<file path="config.mk">
export PLATFORM = ihp-sg13g2
export DESIGN_NAME = clint_csr_mem
export DESIGN_NICKNAME = d
export VERILOG_FILES = /design/src/rtl/clint_csr_mem.sv
export SDC_FILE = /design/constraint.sdc
export NUM_CORES = 1
export LEC_CHECK = 0
export ABC_AREA = 1
export BUFFER_PORTS_ARGS = -buffer_cell sg13g2_buf_2
export CELL_PAD_IN_SITES_DETAIL_PLACEMENT = 0
export CELL_PAD_IN_SITES_GLOBAL_PLACEMENT = 1
export CORE_MARGIN = 20
export CORE_UTILIZATION = 36
export CTS_CLUSTER_SIZE = 6
export DETAILED_ROUTE_END_ITERATION = 10
export HOLD_SLACK_MARGIN = 0.15
export PLACE_DENSITY_LB_ADDON = 0.1
export SETUP_SLACK_MARGIN = 0.15
export SYNTH_ARGS = -nofsm -noshare
export SYNTH_HDL_FRONTEND = slang
export SYNTH_SLANG_ARGS = --single-unit
</file>
<file path="constraint.sdc">
create_clock -name clock -period 4.35 [get_ports clock]
set_input_delay 0.6525 -clock clock [delete_from_list [all_inputs] [get_ports clock]]
set_output_delay 0.6525 -clock clock [all_outputs]
set_load 0.02 [all_outputs]
</file>
<file path="src/rtl/clint_csr_mem.sv">
// clint_csr_mem: CLINT-style machine-timer / software-interrupt register block
// on a Wishbone B4 classic secondary port. Holds msip, a free-running 64-bit
// mtime (advanced once every CLOCK_CYCLES clocks) and a 64-bit mtimecmp.
// DATA_SIZE = 64 gives full-word access; DATA_SIZE = 32 splits mtime and
// mtimecmp into halves selected by wb_addr[2].
// Optional macro CLINT_IRQ_EN adds mtip (registered mtime >= mtimecmp) and
// msip_irq (msip[0]) outputs.
module clint_csr_mem #(
  parameter int DATA_SIZE    = 64,
  parameter int CLOCK_CYCLES = 30
) (
  input  logic                   clock,
  input  logic                   reset,
  input  logic                   wb_cyc,
  input  logic                   wb_stb,
  input  logic                   wb_we,
  input  logic [DATA_SIZE/8-1:0] wb_sel,
  input  logic [2:0]             wb_addr,
  input  logic [DATA_SIZE-1:0]   wb_dat_i,
  output logic [DATA_SIZE-1:0]   wb_dat_o,
  output logic                   wb_ack,
  output logic [DATA_SIZE-1:0]   msip,
  output logic [63:0]            mtime,
  output logic [63:0]            mtimecmp
`ifdef CLINT_IRQ_EN
  ,
  output logic                   mtip,
  output logic                   msip_irq
`endif
);

  // Prescaler width; a single-cycle prescaler still needs one bit.
  localparam int              CNT_W    = (CLOCK_CYCLES > 1) ? $clog2(CLOCK_CYCLES) : 1;
  localparam logic [CNT_W-1:0] CNT_LAST = CNT_W'(CLOCK_CYCLES - 1);
  localparam logic [CNT_W-1:0] CNT_ONE  = CNT_W'(1);

  localparam logic [1:0] REG_MSIP     = 2'b00;
  localparam logic [1:0] REG_MTIME    = 2'b10;
  localparam logic [1:0] REG_MTIMECMP = 2'b11;

  typedef enum logic [1:0] {
    IDLE   = 2'd0,
    ACCEPT = 2'd1,
    ACK    = 2'd2
  } state_t;

  state_t                 state_q, state_d;
  logic [2:0]             addr_q, addr_d;
  logic                   we_q, we_d;
  logic [CNT_W-1:0]       cnt_q, cnt_d;
  logic                   tick;
  logic [DATA_SIZE-1:0]   msip_q, msip_d;
  logic [63:0]            mtime_q, mtime_d;
  logic [63:0]            mtimecmp_q, mtimecmp_d;

  logic                   accept;
  logic                   wr_en;
  logic                   wr_msip;
  logic                   wr_mtime;
  logic                   wr_mtimecmp;
  logic [63:0]            mtime_wr_val;
  logic [63:0]            mtimecmp_wr_val;
  logic [63:0]            rd_full;
  logic [DATA_SIZE-1:0]   rd_word;

  // Byte selects are ignored (all writes are full-word), the latched
  // direction does not affect read data, and in RV64 the half-select bit
  // has no meaning.
  logic unused_bits;
  assign unused_bits = ^{wb_sel, wb_addr[2], addr_q[2], we_q};

  // Width-dependent write merge and read-half selection.
  generate
    if (DATA_SIZE == 64) begin : g_rv64
      assign mtime_wr_val    = wb_dat_i;
      assign mtimecmp_wr_val = wb_dat_i;
      assign rd_word         = rd_full;
    end else begin : g_rv32
      // A write replaces only the addressed half; the other half keeps its
      // current (un-incremented) value because the write wins over a tick.
      assign mtime_wr_val    = wb_addr[2] ? {wb_dat_i, mtime_q[31:0]}
                                          : {mtime_q[63:32], wb_dat_i};
      assign mtimecmp_wr_val = wb_addr[2] ? {wb_dat_i, mtimecmp_q[31:0]}
                                          : {mtimecmp_q[63:32], wb_dat_i};
      // Half selection only applies to the 64-bit timer registers; msip and
      // the reserved slot always come from the low word.
      assign rd_word         = (addr_q[1] && addr_q[2]) ? rd_full[63:32]
                                                        : rd_full[31:0];
    end
  endgenerate

  // Free-running prescaler: tick marks the last count before wrap.
  always_comb begin
    tick  = (cnt_q == CNT_LAST);
    cnt_d = tick ? '0 : cnt_q + CNT_ONE;
  end

  // Bus write decode and register next-state; writes commit on the accepting edge.
  always_comb begin
    accept      = (state_q == IDLE) && wb_cyc && wb_stb;
    wr_en       = accept && wb_we;
    wr_msip     = wr_en && (wb_addr[1:0] == REG_MSIP);
    wr_mtime    = wr_en && (wb_addr[1:0] == REG_MTIME);
    wr_mtimecmp = wr_en && (wb_addr[1:0] == REG_MTIMECMP);

    msip_d     = wr_msip ? wb_dat_i : msip_q;
    mtimecmp_d = wr_mtimecmp ? mtimecmp_wr_val : mtimecmp_q;
    if (wr_mtime) begin
      mtime_d = mtime_wr_val;
    end else if (tick) begin
      mtime_d = mtime_q + 64'd1;
    end else begin
      mtime_d = mtime_q;
    end
  end

  // Transfer FSM: accept, one wait cycle, then a single-cycle acknowledge.
  always_comb begin
    state_d = state_q;
    addr_d  = addr_q;
    we_d    = we_q;
    case (state_q)
      IDLE: begin
        if (accept) begin
          addr_d  = wb_addr;
          we_d    = wb_we;
          state_d = ACCEPT;
        end
      end
      ACCEPT:  state_d = ACK;
      ACK:     state_d = IDLE;
      default: state_d = IDLE;
    endcase
  end

  // Read mux on the latched address; reflects live register contents.
  always_comb begin
    rd_full = 64'd0;
    case (addr_q[1:0])
      REG_MSIP:     rd_full = 64'(msip_q);
      REG_MTIME:    rd_full = mtime_q;
      REG_MTIMECMP: rd_full = mtimecmp_q;
      default:      rd_full = 64'd0;
    endcase
  end

  assign wb_ack   = (state_q == ACK);
  assign wb_dat_o = (state_q == ACK) ? rd_word : '0;
  assign msip     = msip_q;
  assign mtime    = mtime_q;
  assign mtimecmp = mtimecmp_q;

  // State, prescaler and register storage.
  always_ff @(posedge clock or posedge reset) begin
    if (reset) begin
      state_q    <= IDLE;
      addr_q     <= 3'd0;
      we_q       <= 1'b0;
      cnt_q      <= '0;
      msip_q     <= '0;
      mtime_q    <= 64'd0;
      mtimecmp_q <= 64'd0;
    end else begin
      state_q    <= state_d;
      addr_q     <= addr_d;
      we_q       <= we_d;
      cnt_q      <= cnt_d;
      msip_q     <= msip_d;
      mtime_q    <= mtime_d;
      mtimecmp_q <= mtimecmp_d;
    end
  end

`ifdef CLINT_IRQ_EN
  logic mtip_q, mtip_d;

  // Unsigned 64-bit timer compare, evaluated every clock.
  always_comb begin
    mtip_d = (mtime_q >= mtimecmp_q);
  end

  // Registered timer interrupt pending flag.
  always_ff @(posedge clock or posedge reset) begin
    if (reset) begin
      mtip_q <= 1'b0;
    end else begin
      mtip_q <= mtip_d;
    end
  end

  assign mtip     = mtip_q;
  assign msip_irq = msip_q[0];
`endif

endmodule

</file>
## Word-level counts from Yosys, hierarchy flattened

Cells that the tools add are included.

| cells by class | value |
|---|---|
| add/sub/neg operators | 2 |
| equal/unequal tests | 8 |
| multiplexer cells | 7 |
| reductions and logical operators | 11 |

Operator list:

| operator | number |
|---|---|
| 2-to-1 mux 64 bit | 3 |
| case mux 64 bit (3 select lines) | 1 |
| adder 64 x 1 -> 64 bit (second input constant) | 1 |
| equality test 2 bit (second input constant) | 5 |
| logical AND 1 bit | 6 |
| logical NOT 2 bit | 3 |
| adder 5 x 1 -> 5 bit (second input constant) | 1 |
| equality test 5 bit (second input constant) | 1 |
| 2-to-1 mux 5 bit | 1 |
| case mux 2 bit (2 select lines) | 1 |
| equality test 2 x 1 -> 1 bit (second input constant) | 1 |
| 2-to-1 mux 2 bit | 1 |
| != test 2 bit (second input constant) | 1 |
| AND reduction 2 bit | 1 |
| nonzero test 2 bit | 1 |

| word-level totals | value |
|---|---|
| register bits after elaboration | 201 |
| input port bits | 80 |

## Longest topological paths before layout

Gate-level depths: netlist of run 1.

| depth | value |
|---|---|
| depth in word-level cells | 6 |
| depth in mapped cells | 18 |

## Worst setup path before layout of run 1

OpenSTA, ideal clock, no wires.

| timing path | value |
|---|---|
| path kind | reg2reg |
| start point | register mtime_q[1], in the netlist mtime[1] |
| end point | register mtime_q[53], in the netlist mtime[53] |
| library setup time | 128 ps |
| arrival time | 2218 ps |
| slack | 2003 ps |
| cell stages (with the launch flop) | 18 |
| buffers on the path | 2 |
| period minus slack after synthesis | 2347 ps |
| path through | dfrbpq_1 nand2_2 nor3_2 nand4_1 nor3_2 nand4_1 nor3_2 nand4_1 nor3_2 nand4_1 buf_2 nor3_2 nand3_1 buf_4 nor2_2 nand2_1 xnor2_1 o21ai_1 |

| between the ends | value |
|---|---|
| cells in the longest elaborated chain, start to end | 3 |

RTL lines:

| element | RTL line | source |
|---|---|---|
| start: declaration | 53 | `logic [63:0] mtime_q, mtime_d;` |
| start signal: assignment | 169 | `mtime_q <= mtime_d;` |
| adder 64 x 1 -> 64 bit | 111 | `mtime_d = mtime_q + 64'd1;` |
| 2-to-1 mux 64 bit | 110 | `end else if (tick) begin` |
| 2-to-1 mux 64 bit | 108 | `if (wr_mtime) begin` |

No other way between the ends. The select of a mux whose other input is x is not followed.
A chain may end at the register's enable or synchronous reset.

## Worst setup path in the final report of run 1

| timing path | value |
|---|---|
| start point | register mtime_q[1], in the netlist mtime[1] |
| end point | register mtime_q[61], in the netlist mtime[61] |

Same word-level chain as after synthesis.

==> report_table.html, run 1 <==
<table>
<tr><th>Metric</th><th>Value</th></tr>
<tr><th colspan="2">Run status</th></tr>
<tr><td>Outcome</td><td>finished clean</td></tr>
<tr><th colspan="2">Global routing</th></tr>
<tr><td>Tot GR Track Use</td><td>9.35%</td></tr>
<tr><td>Number of antenna violations at the first check in global routing</td><td>0</td></tr>
<tr><td>First-pass GRT wire length</td><td>76400 um</td></tr>
<tr><td>Largest net degree at the start of global routing</td><td>9</td></tr>
<tr><td>Residual overflow from global routing</td><td>0</td></tr>
<tr><td>Number of global-route vias before repair</td><td>10.2k</td></tr>
<tr><th colspan="2">STA</th></tr>
<tr><td>Number of failing setup endpoints in the final timing report</td><td>0</td></tr>
<tr><td>Final Hold Fails</td><td>0</td></tr>
<tr><td>Final period utilization</td><td>74.9%</td></tr>
<tr><td>Final Skew</td><td>0.00751 ns</td></tr>
<tr><td>Timing-limited maximum frequency</td><td>0.307 GHz</td></tr>
<tr><td>Number of max-fanout violations in the final report</td><td>0</td></tr>
<tr><td>Final-layout setup total negative slack</td><td>0 ns</td></tr>
<tr><td>Final hold slack</td><td>0.249 ns</td></tr>
<tr><td>Final count of pins violating max slew</td><td>0</td></tr>
<tr><td>Max-slew headroom at the worst pin</td><td>62.7%</td></tr>
<tr><td>Unrepaired setup endpoints after global routing</td><td>no</td></tr>
<tr><td>Transition at the pin with the smallest max-transition slack</td><td>0.936 ns</td></tr>
<tr><td>Setup ws final</td><td>1.09 ns</td></tr>
<tr><td>Minimum period implied by the final worst setup slack</td><td>3.26 ns</td></tr>
<tr><th colspan="2">Synth</th></tr>
<tr><td>Mapped Avg Cell Area</td><td>15.0 sq um</td></tr>
<tr><td>Library cell occupying the most area in the post-synthesis netlist</td><td>dfrbpq_1</td></tr>
<tr><td>Count of cell types in the netlist</td><td>27</td></tr>
<tr><td>Top cells by area, synth</td><td>dfrbpq_1, nand2_1, o21ai_1, a22oi_1, a21oi_1</td></tr>
<tr><td>Yosys warning total</td><td>1</td></tr>
<tr><td>Leading cell type by number of instances after synthesis</td><td>nand2_1</td></tr>
<tr><td>Number of nets produced by synthesis</td><td>1305</td></tr>
<tr><td>Cell area after synthesis</td><td>0.0184 sq mm</td></tr>
<tr><td>Post-Synthesis Cells</td><td>1225</td></tr>
<tr><td>Area share of the largest cell type after synthesis</td><td>53.4%</td></tr>
<tr><td>Primary flip-flop cell chosen by synthesis mapping</td><td>dfrbpq_1</td></tr>
<tr><td>Ranking of synthesized cells by instance count</td><td>nand2_1, dfrbpq_1, o21ai_1, inv_1, a22oi_1</td></tr>
<tr><td>Portion of the post-synthesis area used by sequential elements</td><td>53.4%</td></tr>
<tr><td>#FFs+latches synth</td><td>201</td></tr>
<tr><th colspan="2">Route</th></tr>
<tr><td>WL final</td><td>52000 um</td></tr>
<tr><td>Total DRC errors in the routed layout</td><td>0</td></tr>
<tr><td>Antenna-violating nets left</td><td>0</td></tr>
<tr><td>Via count normalized by instance count</td><td>5.92</td></tr>
<tr><td>Length of routed wiring on Metal2</td><td>26300 um</td></tr>
<tr><td>Iter 0 DRT Violations</td><td>367</td></tr>
<tr><td>First-pass iteration count of the detailed router</td><td>4</td></tr>
<tr><td>Total vias in the final route</td><td>9852</td></tr>
<tr><td>Routed Metal4 length</td><td>567 um</td></tr>
<tr><td>Highest metal layer with signal wires</td><td>Metal5</td></tr>
<tr><td>Post-DR wirelength/cell</td><td>31.2 um</td></tr>
<tr><td>Routed length on Metal3</td><td>25100 um</td></tr>
<tr><th colspan="2">Floorplanning</th></tr>
<tr><td>Well-tap cell count</td><td>0</td></tr>
<tr><td>Boundary Pins</td><td>337</td></tr>
<tr><td>Area of the core</td><td>0.0504 sq mm</td></tr>
<tr><td>Die outline area</td><td>0.0709 sq mm</td></tr>
<tr><td>Standard-cell rows</td><td>59</td></tr>
<tr><td>DIE WIDTH</td><td>266 um</td></tr>
<tr><td>Height of the die</td><td>266 um</td></tr>
<tr><td>Starting density of the core</td><td>36.6%</td></tr>
<tr><th colspan="2">Placement</th></tr>
<tr><td>Quantity of I/O buffers inserted on ports</td><td>327</td></tr>
<tr><td>Final HPWL from detailed placement</td><td>42100 um</td></tr>
<tr><td>Global placer's final weighted congestion</td><td>0.568</td></tr>
<tr><td>Post-placement worst setup slack</td><td>1.07 ns</td></tr>
<tr><th colspan="2">Clock network</th></tr>
<tr><td>Clock transition time at the flip-flop clock pins of the worst setup and hold paths</td><td>0.02 ns</td></tr>
<tr><td>Insertion delay to the later sink of the worst-skew pair</td><td>0.30 ns</td></tr>
<tr><td>Number of resized instances in the post-cts repair step</td><td>0</td></tr>
<tr><td>Number of H-tree branching levels</td><td>3</td></tr>
<tr><td>Buffer cell driving the clock tree root</td><td>buf_8</td></tr>
<tr><td>Clock buffers created by TritonCTS</td><td>43</td></tr>
<tr><td>Clock sink count</td><td>201</td></tr>
<tr><td>Clock Tree Buf Depth</td><td>3</td></tr>
<tr><td>TritonCTS clock tree</td><td>done</td></tr>
<tr><td>Post-CTS Setup Bufs</td><td>0</td></tr>
<tr><td>Number of buffers added to fix hold violations after cts</td><td>0</td></tr>
<tr><th colspan="2">Power</th></tr>
<tr><td>Leakage power of the design</td><td>1.79 uW</td></tr>
<tr><td>Worst voltage drop across the vdd grid</td><td>4170 uV</td></tr>
<tr><td>Sequential share of power</td><td>50.3%</td></tr>
<tr><td>Net switching share of the total power</td><td>25.2%</td></tr>
<tr><td>Part of the power in the clock network</td><td>32.1%</td></tr>
<tr><td>Power per standard cell area</td><td>279 mW/mm^2</td></tr>
<tr><td>Internal</td><td>4990 uW</td></tr>
<tr><td>Net switching power figure</td><td>1680 uW</td></tr>
<tr><td>Power Total</td><td>6670 uW</td></tr>
<tr><td>Power share of the combinational group</td><td>17.6%</td></tr>
<tr><th colspan="2">Cells and area</th></tr>
<tr><td>Number of nets at the end of the flow</td><td>1740</td></tr>
<tr><td>Ratio of cells with drive above 1 in the final layout</td><td>23.6%</td></tr>
<tr><td>Antenna diodes</td><td>0</td></tr>
<tr><td>Final core utilization</td><td>47.4%</td></tr>
<tr><td>Layout overhead on the synthesized area</td><td>29.6%</td></tr>
<tr><th colspan="2">Run</th></tr>
<tr><td>Max-cap violations</td><td>0</td></tr>
<tr><th colspan="2">Worst hold path</th></tr>
<tr><td>Classification of the worst-slack hold path</td><td>flop to flop</td></tr>
<tr><td>Worst hold start</td><td>state_q[1]</td></tr>
<tr><th colspan="2">Critical path</th></tr>
<tr><td>Element type at the critical path start</td><td>flop</td></tr>
<tr><td>Critical path data required time</td><td>4.53 ns</td></tr>
<tr><td>Type of the worst setup path</td><td>flop to flop</td></tr>
<tr><td>Start point of the critical path</td><td>mtime[1]</td></tr>
<tr><td>Maximum net fanout on the critical path</td><td>6</td></tr>
<tr><td>Reg-to-reg critical path startpoint</td><td>mtime[1]</td></tr>
<tr><td>Arrival time worst endpoint</td><td>3.43 ns</td></tr>
<tr><td>Critical Path Sink Type</td><td>flop</td></tr>
</table>
[power groups by stage]
stage	registers, uW	clock network, uW	logic, uW
floorplan	3510	0	444
global placement	3370	0	1190
detailed placement	3370	0	1190
CTS	3360	2160	1190
global route	3410	2230	1290
finish	3360	2140	1180
[state kept, by name, summed over array words and instances, names as in the netlist]
signal    cells
addr_q        2
mtime        64
msip         64
cnt_q         5
state_q       2
mtimecmp     64
[layout by cell type (no fill, tap or decap), drive strengths merged]
cell / n
buf: 521
nand2: 275
dfrbpq: 201
o21ai: 174
inv: 139
a22oi: 108
a21oi: 88
nor2: 39
nand3: 37
nor3: 23
xnor2: 18
nand4: 13
xor2: 8
nor2b: 5
nand3b: 4
nand2b: 4
nor4: 3
a221oi: 2
and3: 1
a21o: 1
and2: 1
[cells by family after synthesis]
logic type / share of synthesized area [%]
DFF: 53.4
AOI/OAI and AO/OA: 19.5
xor gates and xnor gates: 2.05
and+or+nand+nor: 17.6
buffers and inverters: 7.43
[through the flow]
step	cells	cell area, sq um
2_1_floorplan	1225	18400
3_3_place_gp	1615	21800
3_5_place_dp	1615	21800
4_1_cts	1665	23900
5_1_grt	1665	23900
6_report	1665	23900
[worst max-delay path: stages, from the launching register on]
cell      delay [ns]
dfrbpq_1        0.25
nand2_2         0.10
nor3_2          0.10
nand4_1         0.19
nor3_2          0.13
nand4_1         0.28
nor3_2          0.18
nand4_1         0.27
nor3_2          0.19
nand4_1         0.37
nor3_2          0.23
nand3_1         0.28
nor2_2          0.20
nand3_1         0.18
nand2_1         0.06
nand3_1         0.08
nand2_1         0.04
[cell type report]
class	count	area, sq um
inverter	139	758
sequential	201	9850
fill	3096	26500
timing repair buffer	471	4010
clock buffer	50	2050
multi-input combinational	804	7220
[final timing paths]
check	slack, ns	end	depth (start not counted)
worst max-delay path	1.09	mtime[61]	16
worst min-delay path	0.25	state_q[1]	1
worst max register to register	1.09	mtime[61]	16
worst min register to register	0.25	state_q[1]	1
max in group asynchronous	2.71	mtimecmp[31]	6
min in group asynchronous	0.64	state_q[1]	2
[routing by layer]
layer	vias to the layer above	GRT usage (%)
Metal1	5170	-
Metal2	4594	21.5
Metal3	86	16.3
Metal4	2	0
Metal5	-	0
(Power assumes the default switching activity.)
==> run 2: changes to the inputs <==
CORE_UTILIZATION = 40   (was 36)
clock period = 3.1 ns   (was 4.35 ns; I/O delays follow)
==> run 2 against run 1 <==
  * Global-route usage rose by 0.97 points
  * Wire length is 0.56% higher
  * Maximum frequency grew 17%
  * Clock skew is essentially flat
  * Non-clock buffer count increased by 36
  * Critical path type unchanged
  * Critical endpoint is now mtime[60]
==> report_table.html, run 2 (synthesized netlist as in run 1, its figures left out) <==
<table>
<tr><th>Metric</th><th>Value</th></tr>
<tr><th colspan="2">Global routing</th></tr>
<tr><td>Largest net degree at the start of global routing</td><td>9 (unchanged)</td></tr>
<tr><td>Number of global-route vias before repair</td><td>10.4k (+1.3%)</td></tr>
<tr><td>First-pass GRT wire length</td><td>77400 um (+1.3%)</td></tr>
<tr><td>Number of antenna violations at the first check in global routing</td><td>0 (unchanged)</td></tr>
<tr><td>Residual overflow from global routing</td><td>0 (unchanged)</td></tr>
<tr><td>Tot GR Track Use</td><td>10.3% (+0.97 points)</td></tr>
<tr><th colspan="2">STA</th></tr>
<tr><td>Setup ws final</td><td>0.313 ns (-0.781 ns)</td></tr>
<tr><td>Timing-limited maximum frequency</td><td>0.359 GHz (+17%)</td></tr>
<tr><td>Final-layout setup total negative slack</td><td>0 ns (unchanged)</td></tr>
<tr><td>Max-slew headroom at the worst pin</td><td>68.9% (+6.2 points)</td></tr>
<tr><td>Final Skew</td><td>0.00799 ns (+0.000481 ns)</td></tr>
<tr><td>Transition at the pin with the smallest max-transition slack</td><td>0.780 ns (-0.156 ns)</td></tr>
<tr><td>Final Hold Fails</td><td>0 (unchanged)</td></tr>
<tr><td>Number of max-fanout violations in the final report</td><td>0 (unchanged)</td></tr>
<tr><td>Number of failing setup endpoints in the final timing report</td><td>0 (unchanged)</td></tr>
<tr><td>Minimum period implied by the final worst setup slack</td><td>2.79 ns (-0.469 ns)</td></tr>
<tr><td>Final count of pins violating max slew</td><td>0 (unchanged)</td></tr>
<tr><td>Unrepaired setup endpoints after global routing</td><td>no</td></tr>
<tr><td>Final period utilization</td><td>89.9% (+15 points)</td></tr>
<tr><th colspan="2">Floorplanning</th></tr>
<tr><td>Well-tap cell count</td><td>0 (unchanged)</td></tr>
<tr><td>Area of the core</td><td>0.0453 sq mm (-10%)</td></tr>
<tr><td>Starting density of the core</td><td>40.7% (+4.1 points)</td></tr>
<tr><td>Boundary Pins</td><td>337 (unchanged)</td></tr>
<tr><td>DIE WIDTH</td><td>255 um (-4.4%)</td></tr>
<tr><td>Standard-cell rows</td><td>56 (-5.1%)</td></tr>
<tr><td>Die outline area</td><td>0.0649 sq mm (-8.5%)</td></tr>
<tr><td>Height of the die</td><td>255 um (-4.4%)</td></tr>
<tr><th colspan="2">Power</th></tr>
<tr><td>Internal</td><td>7020 uW (+41%)</td></tr>
<tr><td>Net switching share of the total power</td><td>25.2% (+0.053 points)</td></tr>
<tr><td>Power share of the combinational group</td><td>17.9% (+0.3 points)</td></tr>
<tr><td>Worst voltage drop across the vdd grid</td><td>11000 uV (+160%)</td></tr>
<tr><td>Leakage power of the design</td><td>1.46 uW (-18%)</td></tr>
<tr><td>Part of the power in the clock network</td><td>31.9% (-0.2 points)</td></tr>
<tr><td>Sequential share of power</td><td>50.2% (about the same)</td></tr>
<tr><td>Net switching power figure</td><td>2370 uW (+41%)</td></tr>
<tr><td>Power per standard cell area</td><td>387 mW/mm^2 (+39%)</td></tr>
<tr><th colspan="2">Placement</th></tr>
<tr><td>Global placer's final weighted congestion</td><td>0.571 (+0.62%)</td></tr>
<tr><td>Post-placement worst setup slack</td><td>0.114 ns (-0.957 ns)</td></tr>
<tr><td>Number of placed instances, taps included</td><td>1625 (+0.62%)</td></tr>
<tr><td>Final HPWL from detailed placement</td><td>41900 um (-0.37%)</td></tr>
<tr><td>Standard cell area after detailed placement</td><td>0.0219 sq mm (+0.50%)</td></tr>
<tr><td>Quantity of I/O buffers inserted on ports</td><td>327 (unchanged)</td></tr>
<tr><th colspan="2">Critical path</th></tr>
<tr><td>Type of the worst setup path</td><td>flop to flop</td></tr>
<tr><td>Worst-case register-to-register setup slack</td><td>0.31 ns (-0.78 ns)</td></tr>
<tr><td>Worst setup path end</td><td>mtime[60]</td></tr>
<tr><td>Critical Path Sink Type</td><td>flop</td></tr>
<tr><td>Element type at the critical path start</td><td>flop</td></tr>
<tr><td>Reg-to-reg critical path startpoint</td><td>mtime[2]</td></tr>
<tr><td>Arrival time worst endpoint</td><td>2.97 ns (-0.46 ns)</td></tr>
<tr><td>Maximum net fanout on the critical path</td><td>5 (-1)</td></tr>
<tr><td>Critical path data required time</td><td>3.29 ns (-1.24 ns)</td></tr>
<tr><td>Reg2reg end</td><td>mtime[60]</td></tr>
<tr><td>Start point of the critical path</td><td>mtime[2]</td></tr>
<tr><td>Reg2Reg Depth</td><td>17 (+1)</td></tr>
<tr><th colspan="2">Route</th></tr>
<tr><td>Routed Metal4 length</td><td>1060 um (+87%)</td></tr>
<tr><td>First-pass iteration count of the detailed router</td><td>5 (+1)</td></tr>
<tr><td>Highest metal layer with signal wires</td><td>Metal4</td></tr>
<tr><td>Iter 0 DRT Violations</td><td>436 (+19%)</td></tr>
<tr><td>Routed length on Metal3</td><td>25400 um (+0.94%)</td></tr>
<tr><td>Post-DR wirelength/cell</td><td>30.7 um (-1.6%)</td></tr>
<tr><td>Total DRC errors in the routed layout</td><td>0 (unchanged)</td></tr>
<tr><td>Via count normalized by instance count</td><td>5.90 (-0.27%)</td></tr>
<tr><td>Length of routed wiring on Metal2</td><td>25800 um (-1.6%)</td></tr>
<tr><td>Antenna-violating nets left</td><td>0 (unchanged)</td></tr>
<tr><td>WL final</td><td>52300 um (+0.56%)</td></tr>
<tr><td>Total vias in the final route</td><td>10.0k (+1.9%)</td></tr>
<tr><th colspan="2">Clock network</th></tr>
<tr><td>Buffer cell driving the clock tree root</td><td>buf_8</td></tr>
<tr><td>Clock transition time at the flip-flop clock pins of the worst setup and hold paths</td><td>0.02 ns (about the same)</td></tr>
<tr><td>Clock sink count</td><td>201 (unchanged)</td></tr>
<tr><td>TritonCTS clock tree</td><td>done</td></tr>
<tr><td>Clock Tree Buf Depth</td><td>3 (unchanged)</td></tr>
<tr><td>Insertion delay to the later sink of the worst-skew pair</td><td>0.30 ns (about the same)</td></tr>
<tr><td>Number of buffers added to fix hold violations after cts</td><td>0 (unchanged)</td></tr>
<tr><td>Number of H-tree branching levels</td><td>3 (unchanged)</td></tr>
<tr><td>Clock buffers created by TritonCTS</td><td>43 (unchanged)</td></tr>
<tr><th colspan="2">Worst hold path</th></tr>
<tr><td>Hold-critical path depth</td><td>1 (unchanged)</td></tr>
<tr><td>Classification of the worst-slack hold path</td><td>flop to flop</td></tr>
<tr><th colspan="2">Run</th></tr>
<tr><td>Max-cap violations</td><td>0 (unchanged)</td></tr>
<tr><th colspan="2">Cells and area</th></tr>
<tr><td>Top library cells by usage in the layout, fill and taps aside</td><td>buf_2, nand2_1, dfrbpq_1</td></tr>
<tr><td>Number of nets at the end of the flow</td><td>1776 (+2.1%)</td></tr>
<tr><td>Area of all placed cells without fillers</td><td>0.0242 sq mm (+1.4%)</td></tr>
<tr><td>Most common cell after layout, fill and taps aside</td><td>buf_2</td></tr>
<tr><td>Ratio of cells with drive above 1 in the final layout</td><td>24.1% (+0.50 points)</td></tr>
<tr><td>Antenna diodes</td><td>0 (unchanged)</td></tr>
<tr><td>Layout overhead on the synthesized area</td><td>31.4%</td></tr>
<tr><td>Final cell count without fillers</td><td>1701 (+2.2%)</td></tr>
<tr><td>Final core utilization</td><td>53.5% (+6.1 points)</td></tr>
<tr><th colspan="2">Run status</th></tr>
<tr><td>Outcome</td><td>finished clean</td></tr>
</table>
==> run 2: cell count changes in the layout (fill, tap and decap cells not counted) <==
cell	previous run	this run
buf_1	144	166
buf_4	0	3
nand2_1	273	272
buf_8	10	12
dfrbpq_2	0	2
dfrbpq_1	201	199
nand2_2	2	3
buf_2	327	336
==> run 2: cell type report <==
| class | count | area (sq um) |
|---|---|---|
| fill | 2640 | 21100 |
| clock buffer | 50 | 2050 |
| inverter | 139 | 758 |
| timing repair buffer | 507 | 4340 |
| sequential | 201 | 9850 |
| multi-input combinational | 804 | 7220 |
==> run 2: worst max-delay path: stages, from the launching register on <==
cell      delay (ns)
dfrbpq_1        0.21
nand3_1         0.15
nor3_2          0.14
nand4_1         0.20
nor3_2          0.18
nand4_1         0.22
nor3_2          0.17
nand4_1         0.14
buf_2           0.12
nor3_2          0.15
nand4_1         0.23
nor3_2          0.20
nand3_1         0.15
nor2_2          0.15
nand2_2         0.07
nand2_1         0.04
nand3_1         0.08
nand2_1         0.05
==> run 2: per-stage QoR <==
stage | hold slack, ns | power, uW
after global placement | 0.240 | 6400
after global routing | 0.268 | 9740
after CTS | 0.257 | 9420
after floorplan | 0.231 | 5550
after detailed placement | 0.248 | 6420
final | 0.253 | 9380
==> run 2: power by group through the flow <==
stage	Clock, uW	Sequential, uW	Combinational (uW)
floorplan	0	4930	623
CTS	3020	4710	1690
detailed placement	0	4730	1690
finish	3000	4710	1680
global route	3130	4780	1840
global placement	0	4720	1680
==> run 2: routing by layer <==
layer / GRT usage [%] / up-vias
Metal1: - / 5219
Metal2: 23.7 / 4663
Metal3: 18.1 / 156
Metal4: 0 / 0
Metal5: 0 / -
==> run 2: repair_timing <==
action                     4_1_cts  5_1_grt
pin swaps                        1       14
setup buffers                    2       24
setup endpoints to repair        3       20
cloned                           0        0
gates resized for setup          0        3
==> run 2: worst min path at each step <==
stage	slack (ns)	startpoint	to
4_1_cts	0.26	state_q[1]	state_q[1]
6_report	0.25	state_q[1]	state_q[1]
5_1_grt	0.27	state_q[1]	state_q[1]
3_5_place_dp	0.25	state_q[1]	state_q[1]
2_1_floorplan	0.23	state_q[1]	state_q[1]
3_3_place_gp	0.24	state_q[1]	state_q[1]
==> run 3: changes to the inputs <==
CORE_UTILIZATION = 43   (was 40)
clock period = 3.3 ns   (was 3.1 ns; I/O delays follow)
==> run 3 against run 2 <==
  * Worst setup slack improved by 0.13 ns
  * Flip-flop and latch count stayed put
  * Clock skew fell by 0.0028 ns
  * Cell area down 0.91%
  * Count of clock-buffer cells in the layout did not move
  * Wire length decreased by 3.8%
  * Sequential power down 5.9%
  * Clock power is 6% lower
  * Die area down 5.9%
  * Critical path type unchanged
  * Largest cell class unchanged
==> report_table.html, run 3 (synthesized netlist as in run 1, its figures left out) <==
<table>
<tr><th>Metric</th><th>Value</th></tr>
<tr><th colspan="2">Floorplanning</th></tr>
<tr><td>Die outline area</td><td>0.0610 sq mm (-5.9%)</td></tr>
<tr><td>Well-tap cell count</td><td>0 (unchanged)</td></tr>
<tr><td>Area of the core</td><td>0.0422 sq mm (-6.8%)</td></tr>
<tr><td>DIE WIDTH</td><td>247 um (-3.0%)</td></tr>
<tr><td>Boundary Pins</td><td>337 (unchanged)</td></tr>
<tr><td>Height of the die</td><td>247 um (-3.0%)</td></tr>
<tr><td>Standard-cell rows</td><td>54 (-3.6%)</td></tr>
<tr><td>Starting density of the core</td><td>43.7% (+3.0 points)</td></tr>
<tr><th colspan="2">Route</th></tr>
<tr><td>Total DRC errors in the routed layout</td><td>0 (unchanged)</td></tr>
<tr><td>WL final</td><td>50300 um (-3.8%)</td></tr>
<tr><td>First-pass iteration count of the detailed router</td><td>5 (unchanged)</td></tr>
<tr><td>Total vias in the final route</td><td>9918 (-1.2%)</td></tr>
<tr><td>Antenna-violating nets left</td><td>0 (unchanged)</td></tr>
<tr><td>Post-DR wirelength/cell</td><td>30.0 um (-2.5%)</td></tr>
<tr><td>Iter 0 DRT Violations</td><td>412 (-5.5%)</td></tr>
<tr><td>Via count normalized by instance count</td><td>5.91 (+0.22%)</td></tr>
<tr><th colspan="2">Cells and area</th></tr>
<tr><td>Final cell count without fillers</td><td>1677 (-1.4%)</td></tr>
<tr><td>Reg area</td><td>0.00985 sq mm (about the same)</td></tr>
<tr><td>Most common cell after layout, fill and taps aside</td><td>buf_2</td></tr>
<tr><td>Number of nets at the end of the flow</td><td>1752 (-1.4%)</td></tr>
<tr><td>Layout overhead on the synthesized area</td><td>30.2%</td></tr>
<tr><td>Antenna diodes</td><td>0 (unchanged)</td></tr>
<tr><td>Filler cell count</td><td>2374 (-10%)</td></tr>
<tr><td>Ratio of cells with drive above 1 in the final layout</td><td>24.2% (+0.047 points)</td></tr>
<tr><td>Combined area of the multi-input logic cells</td><td>0.00722 sq mm (about the same)</td></tr>
<tr><td>Top library cells by usage in the layout, fill and taps aside</td><td>buf_2, nand2_1, dfrbpq_1</td></tr>
<tr><th colspan="2">Run</th></tr>
<tr><td>Max-cap violations</td><td>0 (unchanged)</td></tr>
<tr><th colspan="2">STA</th></tr>
<tr><td>Final count of pins violating max slew</td><td>0 (unchanged)</td></tr>
<tr><td>Timing-limited maximum frequency</td><td>0.350 GHz (-2.3%)</td></tr>
<tr><td>Final-layout setup total negative slack</td><td>0 ns (unchanged)</td></tr>
<tr><td>Number of failing setup endpoints in the final timing report</td><td>0 (unchanged)</td></tr>
<tr><td>Transition at the pin with the smallest max-transition slack</td><td>0.968 ns (+0.188 ns)</td></tr>
<tr><td>Final Skew</td><td>0.00519 ns (-0.00280 ns)</td></tr>
<tr><td>Final period utilization</td><td>86.5% (-3.4 points)</td></tr>
<tr><td>Unrepaired setup endpoints after global routing</td><td>no</td></tr>
<tr><td>Number of max-fanout violations in the final report</td><td>0 (unchanged)</td></tr>
<tr><td>Minimum period implied by the final worst setup slack</td><td>2.85 ns (+0.0669 ns)</td></tr>
<tr><td>Max-slew headroom at the worst pin</td><td>61.4% (-7.5 points)</td></tr>
<tr><td>Final Hold Fails</td><td>0 (unchanged)</td></tr>
<tr><th colspan="2">Power</th></tr>
<tr><td>Net switching power figure</td><td>2210 uW (-6.7%)</td></tr>
<tr><td>Part of the power in the clock network</td><td>32.0% (about the same)</td></tr>
<tr><td>Net switching share of the total power</td><td>25.1% (-0.12 points)</td></tr>
<tr><td>Internal</td><td>6590 uW (-6.1%)</td></tr>
<tr><td>Leakage power of the design</td><td>1.29 uW (-12%)</td></tr>
<tr><td>Worst voltage drop across the vdd grid</td><td>5890 uV (-46%)</td></tr>
<tr><td>Power per standard cell area</td><td>366 mW/mm^2 (-5.4%)</td></tr>
<tr><td>Power share of the combinational group</td><td>17.7% (-0.2 points)</td></tr>
<tr><td>Sequential share of power</td><td>50.3% (about the same)</td></tr>
<tr><th colspan="2">Placement</th></tr>
<tr><td>Global placer's final weighted congestion</td><td>0.576 (+0.77%)</td></tr>
<tr><td>Final HPWL from detailed placement</td><td>40400 um (-3.5%)</td></tr>
<tr><td>Quantity of I/O buffers inserted on ports</td><td>327 (unchanged)</td></tr>
<tr><td>Number of placed instances, taps included</td><td>1620 (-0.31%)</td></tr>
<tr><th colspan="2">Clock network</th></tr>
<tr><td>TritonCTS clock tree</td><td>done</td></tr>
<tr><td>Clock transition time at the flip-flop clock pins of the worst setup and hold paths</td><td>0.02 ns (about the same)</td></tr>
<tr><td>Number of H-tree branching levels</td><td>3 (unchanged)</td></tr>
<tr><td>Insertion delay to the later sink of the worst-skew pair</td><td>0.30 ns (about the same)</td></tr>
<tr><td>Clock Tree Buf Depth</td><td>3 (unchanged)</td></tr>
<tr><td>Clock sink count</td><td>201 (unchanged)</td></tr>
<tr><td>Buffer cell driving the clock tree root</td><td>buf_8</td></tr>
<tr><td>Clock buffers created by TritonCTS</td><td>43 (unchanged)</td></tr>
<tr><th colspan="2">Global routing</th></tr>
<tr><td>Residual overflow from global routing</td><td>0 (unchanged)</td></tr>
<tr><td>Tot GR Track Use</td><td>10.5% (+0.16 points)</td></tr>
<tr><td>Number of antenna violations at the first check in global routing</td><td>0 (unchanged)</td></tr>
<tr><td>Number of global-route vias before repair</td><td>10.3k (-1.2%)</td></tr>
<tr><td>Largest net degree at the start of global routing</td><td>9 (unchanged)</td></tr>
<tr><td>First-pass GRT wire length</td><td>74800 um (-3.3%)</td></tr>
<tr><th colspan="2">Critical path</th></tr>
<tr><td>Critical path data required time</td><td>3.48 ns (+0.19 ns)</td></tr>
<tr><td>Critical Path Sink Type</td><td>flop</td></tr>
<tr><td>Kind of cell adding the most delay to the critical path</td><td>simple AND/OR/NAND/NOR gates</td></tr>
<tr><td>Worst-path cell chain</td><td>nand2_2 &gt; nor3_2 &gt; nand4_1 &gt; nor3_2 &gt; nand4_1 &gt; nor3_2 &gt; nand4_1 &gt; buf_2 &gt; nor3_2 &gt; nand4_1 &gt; buf_1 &gt; nor3_2 &gt; nand3_1 &gt; buf_4 &gt; nor2_2 &gt; nand3_1 &gt; nand2_1 &gt; nand3_1 &gt; nand2_1</td></tr>
<tr><td>Start point of the critical path</td><td>mtime[1]</td></tr>
<tr><td>Reg-to-reg critical path startpoint</td><td>mtime[1]</td></tr>
<tr><td>Arrival time worst endpoint</td><td>3.03 ns (+0.06 ns)</td></tr>
<tr><td>Crit path buffers/inverters</td><td>3 (+2)</td></tr>
<tr><td>Maximum net fanout on the critical path</td><td>6 (+1)</td></tr>
<tr><td>Slowest library cell on the worst path</td><td>nand4_1</td></tr>
<tr><td>Most frequent CP cell</td><td>nor3_2</td></tr>
<tr><td>Type of the worst setup path</td><td>flop to flop</td></tr>
<tr><td>Element type at the critical path start</td><td>flop</td></tr>
<tr><td>Slowest Stage Delay on Critical Path</td><td>0.27 ns (+0.04 ns)</td></tr>
<tr><th colspan="2">Worst hold path</th></tr>
<tr><td>Worst hold start</td><td>state_q[1]</td></tr>
<tr><td>Classification of the worst-slack hold path</td><td>flop to flop</td></tr>
<tr><th colspan="2">Run status</th></tr>
<tr><td>Outcome</td><td>finished clean</td></tr>
</table>
run 3: changes by cell type in the layout (fill, tap and decap cells not counted):
| cell | previous run | this run |
|---|---|---|
| buf_1 | 166 | 144 |
| buf_2 | 336 | 337 |
| buf_4 | 3 | 2 |
| buf_8 | 12 | 10 |
| dfrbpq_1 | 199 | 201 |
| dfrbpq_2 | 2 | 0 |
| nand2_1 | 272 | 273 |
| nand2_2 | 3 | 2 |
run 3: what timing repair did:
action                     4_1_cts  5_1_grt
setup endpoints to repair        0       14
setup buffers                    0        7
hold buffers                     0        0
resized for setup                0        0
run 3: worst register-to-register path: stages (launching register included):
cell and delay (ns):
dfrbpq_1 0.23, nand2_2 0.09, nor3_2 0.09, nand4_1 0.21, nor3_2 0.15, nand4_1 0.27
nor3_2 0.18, nand4_1 0.14, buf_2 0.12, nor3_2 0.13, nand4_1 0.12, buf_1 0.15
nor3_2 0.17, nand3_1 0.13, buf_4 0.11, nor2_2 0.13, nand3_1 0.15, nand2_1 0.06
nand3_1 0.07, nand2_1 0.04
run 3: path summary, 6_finish.rpt:
path	end	slack, ns	cells past startpoint
max	mtime[61]	0.45	19
min	state_q[1]	0.26	1
max reg2reg	mtime[61]	0.45	19
min reg2reg	state_q[1]	0.26	1
max in group asynchronous	mtimecmp[21]	1.85	6
min in group asynchronous	state_q[1]	0.50	2
run 3: final cells by class:
| class | instances | area share (%) |
|---|---|---|
| flip-flops and latches | 201 | 41.0 |
| repair buffers | 483 | 17.2 |
| inverters | 139 | 3.16 |
| clock buffers | 50 | 8.54 |
| multi-input cells | 804 | 30.1 |
run 3: metrics by stage:
| step | hold slack (ns) | area [sq um] | total power (uW) | worst slack (ns) | util (%) |
|---|---|---|---|---|---|
| 6_report | 0.263 | 24000 | 8790 | 0.446 | 56.8 |
| 5_1_grt | 0.274 | 24000 | 9110 | 0.155 | 56.8 |
| 4_1_cts | 0.265 | 23900 | 8830 | 0.236 | 56.7 |
| 3_5_place_dp | 0.257 | 21900 | 6010 | 0.264 | 51.8 |
| 3_3_place_gp | 0.243 | 21900 | 6000 | 0.378 | 51.8 |
| 2_1_floorplan | 0.231 | 18400 | 5210 | 0.867 | - |
run 3: power groups by stage:
| stage | clock (uW) | combinational [uW] | sequential (uW) |
|---|---|---|---|
| after floorplan | 0 | 585 | 4630 |
| after global routing | 2930 | 1690 | 4490 |
| after global placement | 0 | 1550 | 4440 |
| after detailed placement | 0 | 1560 | 4450 |
| after CTS | 2830 | 1570 | 4430 |
| final | 2810 | 1550 | 4430 |
run 3: routing by layer:
layer,track usage (%),up-vias,wire length (um)
Metal1,-,5203,-
Metal3,18.0,100,23900
Metal4,0.00713,0,555
Metal2,24.5,4615,25800
Metal5,0,-,0
